### src/rtl/conv_stream_engine.sv
// Streaming KSIZE x KSIZE convolution engine: multiply, adder tree, channel accumulate, round/shift/saturate.
// Latency: a last-channel beat accepted on edge E shows out_valid after edge E+2; each stalled cycle adds one.
// Backpressure: en = !out_valid | out_ready freezes the whole pipe and drops win_ready while a pixel waits.
// Optional ReLU clamp on the quantised output is built when CONV_RELU_EN is defined.
module conv_stream_engine #(
  parameter int DATA_WIDTH   = 8,
  parameter int WEIGHT_WIDTH = 4,
  parameter int BIAS_WIDTH   = 8,
  parameter int KSIZE        = 5,
  parameter int ACC_WIDTH    = 32
) (
  input  logic                                 clk,
  input  logic                                 rst,
  input  logic                                 start,
  input  logic [7:0]                           cfg_num_ch,
  input  logic [15:0]                          cfg_num_out,
  input  logic [4:0]                           cfg_shift,
  input  logic                                 win_valid,
  output logic                                 win_ready,
  input  logic [KSIZE*KSIZE*DATA_WIDTH-1:0]    win_data,
  input  logic [KSIZE*KSIZE*WEIGHT_WIDTH-1:0]  wgt_data,
  input  logic [BIAS_WIDTH-1:0]                bias,
  output logic                                 out_valid,
  input  logic                                 out_ready,
  output logic [DATA_WIDTH-1:0]                out_data,
  output logic                                 busy,
  output logic                                 done
);

  localparam int NE = KSIZE * KSIZE;
  localparam int PW = DATA_WIDTH + WEIGHT_WIDTH;
  localparam logic signed [ACC_WIDTH-1:0] SAT_MAX = (ACC_WIDTH'(1) << (DATA_WIDTH - 1)) - ACC_WIDTH'(1);
  localparam logic signed [ACC_WIDTH-1:0] SAT_MIN = ~SAT_MAX;

  typedef enum logic [1:0] {ST_IDLE, ST_RUN, ST_DRAIN, ST_DONE} state_t;

  state_t      state_q, state_d;
  logic [7:0]  num_ch_q, num_ch_d;
  logic [4:0]  shift_q, shift_d;
  logic [15:0] pix_rem_q, pix_rem_d;   // pixels whose beats are still to be accepted
  logic [15:0] out_rem_q, out_rem_d;   // pixels still to be handed to the consumer
  logic [7:0]  ch_cnt_q, ch_cnt_d;

  logic en, last_ch, accept, out_hs;

  // Stage 1: products and bias
  logic                   s1_vld_q, s1_last_q;
  logic signed [PW-1:0]   prod_d [NE];
  logic signed [PW-1:0]   prod_q [NE];
  logic [BIAS_WIDTH-1:0]  s1_bias_q;

  // Stage 2: tree sum
  logic                         s2_vld_q, s2_last_q;
  logic signed [ACC_WIDTH-1:0]  sum_d, sum_q;
  logic [BIAS_WIDTH-1:0]        s2_bias_q;

  // Stage 3: accumulate / quantise
  logic signed [ACC_WIDTH-1:0]  acc_q, acc_d;
  logic signed [ACC_WIDTH-1:0]  bias_ext, rnd, v, q;
  logic                         out_vld_q, out_vld_d;
  logic [DATA_WIDTH-1:0]        out_dat_q, out_dat_d;

  assign en        = !out_vld_q | out_ready;
  assign last_ch   = (ch_cnt_q == num_ch_q - 8'd1);
  assign win_ready = (state_q == ST_RUN) & en & (pix_rem_q != 16'd0);
  assign accept    = win_valid & win_ready;
  assign out_hs    = out_vld_q & out_ready;

  assign out_valid = out_vld_q;
  assign out_data  = out_dat_q;
  assign busy      = (state_q == ST_RUN) | (state_q == ST_DRAIN);
  assign done      = (state_q == ST_DONE);

  // Job sequencing: config latch, beat/pixel counters and next state
  always_comb begin
    state_d   = state_q;
    num_ch_d  = num_ch_q;
    shift_d   = shift_q;
    pix_rem_d = pix_rem_q;
    out_rem_d = out_rem_q;
    ch_cnt_d  = ch_cnt_q;
    if (out_hs && out_rem_q != 16'd0) begin
      out_rem_d = out_rem_q - 16'd1;
    end
    case (state_q)
      ST_IDLE: begin
        if (start) begin
          num_ch_d  = (cfg_num_ch == 8'd0) ? 8'd1 : cfg_num_ch;
          shift_d   = cfg_shift;
          pix_rem_d = cfg_num_out;
          out_rem_d = cfg_num_out;
          ch_cnt_d  = 8'd0;
          state_d   = ST_RUN;
        end
      end
      ST_RUN: begin
        if (pix_rem_q == 16'd0) begin
          // only reachable for an empty job
          state_d = ST_DONE;
        end else if (accept) begin
          if (last_ch) begin
            ch_cnt_d  = 8'd0;
            pix_rem_d = pix_rem_q - 16'd1;
            if (pix_rem_q == 16'd1) begin
              state_d = ST_DRAIN;
            end
          end else begin
            ch_cnt_d = ch_cnt_q + 8'd1;
          end
        end
      end
      ST_DRAIN: begin
        if (out_hs && out_rem_q == 16'd1) begin
          state_d = ST_DONE;
        end
      end
      ST_DONE: begin
        state_d = ST_IDLE;
      end
      default: begin
        state_d = ST_IDLE;
      end
    endcase
  end

  // Control state register
  always_ff @(posedge clk or posedge rst) begin
    if (rst) begin
      state_q   <= ST_IDLE;
      num_ch_q  <= 8'd1;
      shift_q   <= 5'd0;
      pix_rem_q <= 16'd0;
      out_rem_q <= 16'd0;
      ch_cnt_q  <= 8'd0;
    end else begin
      state_q   <= state_d;
      num_ch_q  <= num_ch_d;
      shift_q   <= shift_d;
      pix_rem_q <= pix_rem_d;
      out_rem_q <= out_rem_d;
      ch_cnt_q  <= ch_cnt_d;
    end
  end

  // Element-wise signed products, both operands widened to the product width
  always_comb begin
    for (int i = 0; i < NE; i++) begin
      prod_d[i] = $signed({{WEIGHT_WIDTH{win_data[i*DATA_WIDTH+DATA_WIDTH-1]}},
                           win_data[i*DATA_WIDTH +: DATA_WIDTH]})
                * $signed({{DATA_WIDTH{wgt_data[i*WEIGHT_WIDTH+WEIGHT_WIDTH-1]}},
                           wgt_data[i*WEIGHT_WIDTH +: WEIGHT_WIDTH]});
    end
  end

  // Stage 1 register: products, last tag, bias captured on the last-channel beat
  always_ff @(posedge clk or posedge rst) begin
    if (rst) begin
      s1_vld_q  <= 1'b0;
      s1_last_q <= 1'b0;
      s1_bias_q <= '0;
      for (int i = 0; i < NE; i++) begin
        prod_q[i] <= '0;
      end
    end else if (en) begin
      s1_vld_q  <= accept;
      s1_last_q <= last_ch;
      if (accept) begin
        prod_q <= prod_d;
      end
      if (accept && last_ch) begin
        s1_bias_q <= bias;
      end
    end
  end

  // Adder tree over the registered products, sign-extended to the accumulator width
  always_comb begin
    sum_d = '0;
    for (int i = 0; i < NE; i++) begin
      sum_d = sum_d + {{(ACC_WIDTH-PW){prod_q[i][PW-1]}}, prod_q[i]};
    end
  end

  // Stage 2 register: window sum and the bias travelling with its pixel
  always_ff @(posedge clk or posedge rst) begin
    if (rst) begin
      s2_vld_q  <= 1'b0;
      s2_last_q <= 1'b0;
      sum_q     <= '0;
      s2_bias_q <= '0;
    end else if (en) begin
      s2_vld_q  <= s1_vld_q;
      s2_last_q <= s1_last_q;
      if (s1_vld_q) begin
        sum_q <= sum_d;
      end
      if (s1_vld_q && s1_last_q) begin
        s2_bias_q <= s1_bias_q;
      end
    end
  end

  // Accumulate, then on the last channel: add scaled bias and rounding, shift, saturate
  always_comb begin
    bias_ext  = {{(ACC_WIDTH-BIAS_WIDTH){s2_bias_q[BIAS_WIDTH-1]}}, s2_bias_q};
    rnd       = (shift_q != 5'd0) ? (ACC_WIDTH'(1) << (shift_q - 5'd1)) : '0;
    v         = acc_q + sum_q + (bias_ext <<< shift_q) + rnd;
    q         = v >>> shift_q;
    acc_d     = acc_q;
    out_dat_d = out_dat_q;
    out_vld_d = s2_vld_q & s2_last_q;
    if (q > SAT_MAX) begin
      out_dat_d = {1'b0, {(DATA_WIDTH-1){1'b1}}};
    end else if (q < SAT_MIN) begin
      out_dat_d = {1'b1, {(DATA_WIDTH-1){1'b0}}};
    end else begin
      out_dat_d = q[DATA_WIDTH-1:0];
    end
`ifdef CONV_RELU_EN
    if (out_dat_d[DATA_WIDTH-1]) begin
      out_dat_d = '0;
    end
`endif
    if (s2_vld_q) begin
      acc_d = s2_last_q ? '0 : (acc_q + sum_q);
    end
    if (!(s2_vld_q && s2_last_q)) begin
      out_dat_d = out_dat_q;
    end
  end

  // Stage 3 register: accumulator and output pixel
  always_ff @(posedge clk or posedge rst) begin
    if (rst) begin
      acc_q     <= '0;
      out_vld_q <= 1'b0;
      out_dat_q <= '0;
    end else if (en) begin
      acc_q     <= acc_d;
      out_vld_q <= out_vld_d;
      out_dat_q <= out_dat_d;
    end
  end

endmodule

### config.mk
export PLATFORM = ihp-sg13g2
export DESIGN_NAME = conv_stream_engine
export DESIGN_NICKNAME = d
export VERILOG_FILES = /design/src/rtl/conv_stream_engine.sv
export SDC_FILE = /design/constraint.sdc
export NUM_CORES = 2
export LEC_CHECK = 0
export BUFFER_PORTS_ARGS = -buffer_cell sg13g2_buf_2
export CORE_MARGIN = 25
export CORE_UTILIZATION = 30
export CTS_CLUSTER_SIZE = 6
export DETAILED_ROUTE_END_ITERATION = 10
export GPL_ROUTABILITY_DRIVEN = 0
export RECOVER_POWER = 100
export SLEW_MARGIN = 20
export SYNTH_ARGS = -nofsm -noshare
export SYNTH_HDL_FRONTEND = slang
export SYNTH_SLANG_ARGS = --single-unit
### constraint.sdc
create_clock -name clk -period 26.2 [get_ports clk]
set_input_delay 5.24 -clock clk [delete_from_list [all_inputs] [get_ports clk]]
set_output_delay 5.24 -clock clk [all_outputs]
set_load 0.005 [all_outputs]
Word level (Yosys, flattened, before mapping). Index checks and enable logic that the tools add are counted.

Register bits: 448. Input port bits: 342. Logic and storage cells: 173.

Add/subtract/negate cells: 33. $mul: 25. Magnitude comparators: 2. Equal/unequal tests: 14. Shift-type cells: 3. Muxes and demuxes: 25. Bitwise operators: 7. Reductions and logical operators: 23.

Operators by type and width (number): multiplier 8 x 4 -> 12 bit (25); adder 32 bit (8); two-way mux 16 bit (7); two-way mux 32 bit (2); two-way mux 8 bit (7); adder 31 x 12 -> 32 bit (1); equality test 16 x 1 -> 1 bit (second input constant) (2); > comparator 32 x 8 -> 1 bit (second input constant) (1); less-than comparator 32 x 8 -> 1 bit (second input constant) (1); one-hot mux 16 bit (2 select lines) (1); nonzero test 16 bit (2); left shift 1 x 5 -> 32 bit (first input constant) (1); <<< shifter 8 x 5 -> 32 bit (1); >>> shifter 32 x 5 -> 32 bit (1); subtractor 16 x 1 -> 16 bit (second input constant) (2); adder 30 x 12 -> 31 bit (1); adder 29 x 12 -> 30 bit (1); adder 28 x 12 -> 29 bit (1); adder 27 x 12 -> 28 bit (1); adder 26 x 12 -> 27 bit (1); adder 25 x 12 -> 26 bit (1); adder 24 x 12 -> 25 bit (1); adder 23 x 12 -> 24 bit (1); adder 22 x 12 -> 23 bit (1); 35 further kinds (61).

Longest topological paths before layout.
Depth in word-level cells: 24. Gate-level depth with buffers: 35. Gate-level depth less buffers: 22.

Worst setup path after synthesis. Ideal clock, no wire load.

Path type: input -> output. Start point: input out_ready. End point: output win_ready. Data arrival time: 5.500 ns. Data required time: 20.960 ns. Path slack: 15.460 ns. Stages on the path: 3. Buffers on the path: 1. Cell sequence: nor2b_1 buf_1 nor3_1.

Word-level cells in the longest chain between the ends: 3.

RTL lines: start: declaration (line 24) `input logic out_ready,`; OR 1 bit (line 63) `assign en = !out_vld_q | out_ready;`; bitwise AND 1 bit (2 in series) (line 65) `assign win_ready = (state_q == ST_RUN) & en & (pix_rem_q != 16'd0);`; end: declaration (line 19) `output logic win_ready,`.

Every way passes these cells.

Worst setup path in the final report. Same ends and word-level chain as after synthesis.

==> results.md <==
- Die height: 687 um
- Crit-path leading delay family: simple AND/OR/NAND/NOR gates
- Simple-Gate Fraction of Synth Area: 0.276
- Crit end category: output port
- TritonCTS clock tree: built
- Sequential-to-total area share from yosys stat: 0.174
- Crit-path max FO: 5
- P&R area growth vs syn: -0.101%
- Unique masters post-synth: 40
- Initial antenna violation count: 15
- Max-slew violation count: 0
- Synth top cells by count: 1713 x nand2_1, 1378 x xnor2_1, 1309 x o21ai_1
- Setup CP Type: input pin to output port
- Max-fanout violation count: 1
- Area of the multi-input gates: between 0.08 and 0.09 mm2
- Mean area per synthesized cell: about 11 um2
- Complex-gate fraction of the synthesized area: 0.194
- Most used cell, CP: buf_1
- Setup-failing EPs final: 0
- Post-synthesis xor/xnor area fraction: 0.224
- Row count: around 170
- Worst skew pair latency: 0.36 ns
- # fillers: 27713
- Die area: ~0.47 mm2
- Port Buf Inserts: roughly 350
- Layout cell share with drive strength beyond 1: 0.0458
- Worst path max stage delay: roughly 0.32 ns
- Total number of yosys warnings: 1
- Setup Buffers After CTS: 0
- Cell count after synthesis: about 11000
- Setup TNS: 0 ns
- Synth Flop Type: dfrbpq_1
- Area share of the largest cell type after synthesis: 0.174
- Hold/Removal Path Class: flop to flop
- Post-synth top area cell: dfrbpq_1
- Wire length per cell: 27.0 um
- Most common cell in the netlist: nand2_1
- Starting density of the core: 0.301
- Relative slew slack: 0.723
- Clock skew: around 0.031 ns
- Seq cells post-synth: 433
- Bufs on Longest Clock Path: 3
- Worst path required time: between 20 and 25 ns
- GRT Overall Usage: 0.0720
- Violated checks: max-fanout violations
- Worst EP arrival: 5.92 ns
- MaxCap Viol Count: 0
- DRC Markers: 0
- DRT antenna net count: 0
- Routed vias: roughly 64000
- WL final: approximately 270000 um
- Register Area: roughly 0.021 mm2
- Via density: 6.27
- Largest net degree at the start of global routing: 17
- Fmax achieved: 0.0896 GHz
- Final nets: roughly 11000
- Tmin final: roughly 11 ns
- Vias in the first global route: around 61000
- Slowest CP cell: nor2b_1
- Hold-fix buffers at CTS: 0
- Post-synthesis instance area: between 0.1 and 0.15 mm2
- Measured slew at the worst slew-check pin: between 0.6 and 0.7 ns
- Outcome: finished with violations
- Hold slack: roughly 0.28 ns
- CTS resizes: 0
- Sink Count: ~430
- WP buf/inv: 2
- Mapped Nets: approximately 11000
- Clock slew at reported path FFs: ~0.02 ns
- RSZ-0062 raised after global routing: false
- Main combinational cell family by area after synthesis: simple AND/OR/NAND/NOR gates
- Fin. Hold Viols: 0
- H-tree depth: 4
- Drt pass-1 iters: 5
- Num CTS Buffers: 90
- Root Driver: buf_16
- Global-route wire length before repair: slightly above 400000 um
- Mux cell area share after synthesis: 0.0246
- DP Wirelength: 233000 um
- Core area: about 0.40 mm2
- Number of well taps: 0
- GRT Residual Overflow: 0
- Die Wd: roughly 690 um
- Tcrit/Tclk final: 0.426
- CP Cell Sequence: buf_1 -> nor2b_1 -> nor3_1 -> buf_1
- Num ports: 354
- First DRT Iteration DRCs: 3850
- Synth area leaders: dfrbpq_1 17%, xnor2_1 16%, nand2_1 10%
- Startpoint types: input pin
## flip-flops by register name, indices dropped and copies added, names as in the netlist
signal	cells
prod_q	300
ch_cnt_q	8
out_valid	1
s1_vld_q	1
out_data	8
sum_q	17
s1_bias_q	8
pix_rem_q	16
s2_bias_q	8
acc_q	32
s2_vld_q	1
s1_last_q	1
s2_last_q	1
num_ch_q	8
state_q	2
out_rem_q	16
shift_q	5
## cells in the final DEF (no fill, tap or decap), drive strengths merged, types with 127 or more instances in the layout
cell type,Yosys,routed
a21o,240,240
a21oi,550,550
a22oi,190,190
and2,207,207
buf,1440,987
dfrbpq,433,433
inv,261,263
mux2,127,127
nand2,1724,1724
nand2b,328,328
nand3,156,156
nor2,803,803
nor2b,214,214
nor3,188,188
o21ai,1309,1309
or2,165,165
xnor2,1378,1378
xor2,501,501
## area by class of cell
cell class | count | area share
Timing Repair Buffer | 890 | 0.0580
Clock inverter | 2 | 0.000134
Sequential cell | 433 | 0.174
Inverter | 261 | 0.0117
Multi-Input combinational cell | 8507 | 0.720
Clock buffer | 97 | 0.0362
Antenna cell | 3 | 0.000134
## worst paths after layout
path                             start          end  slack, ns  depth (start not counted)
max in group asynchronous          rst   prod_q[32]      18.90                         11
hold / removal             prod_q[108]  prod_q[108]       0.28                          2
hold reg to reg            prod_q[108]  prod_q[108]       0.28                          2
setup / recovery             out_ready    win_ready      15.04                          4
setup reg to reg            shift_q[3]  out_data[4]      20.62                         27
min in group asynchronous          rst  num_ch_q[4]       5.24                          2
## through the flow
stage               setup slack [ns]  area, um2  cells  utilization
floorplan                      13.47     122000  10641            -
finish                         15.04     122000  10193        0.301
CTS                            14.98     122000  10190        0.301
global placement               14.99     117000  10091        0.290
detailed placement             14.98     117000  10091        0.290
global route                   14.89     122000  10193        0.301
## cell families after synthesis
logic type                Yosys count
and+or+nand+nor                  4082
DFF                               433
AOI/OAI and AO/OA                2401
muxes                             145
buffers and inverters            1701
xor gates and xnor gates         1879
## worst reg2reg max path, stage by stage, from the launching register on
cell      delay [ns]
dfrbpq_1        0.24
buf_1           0.19
buf_1           0.21
buf_1           0.22
buf_1           0.21
nand3b_1        0.31
nor2_2          0.20
xnor2_1         0.20
o21ai_1         0.12
nand2_1         0.07
a221oi_1        0.25
xnor2_1         0.31
inv_1           0.14
nor3_1          0.42
nor2_1          0.10
mux2_1          0.14
nor4_1          0.19
nand2b_1        0.28
buf_1           0.23
mux2_1          0.16
a221oi_1        0.19
o21ai_1         0.12
nor2_1          0.07
nand2_1         0.05
nor4_1          0.16
nand4_1         0.18
o21ai_1         0.33
a21o_1          0.19
## routing by layer
layer | global-route usage | wire [um] | up-vias
Metal5 | 0.000128 | 545 | -
Metal4 | 0.000992 | 10300 | 68
Metal3 | 0.120 | 123000 | 1370
Metal2 | 0.172 | 141000 | 28779
Metal1 | - | - | 33729
Power is not shown: default switching activity piles up to over one toggle a cycle in this logic, so the estimate is an artifact.
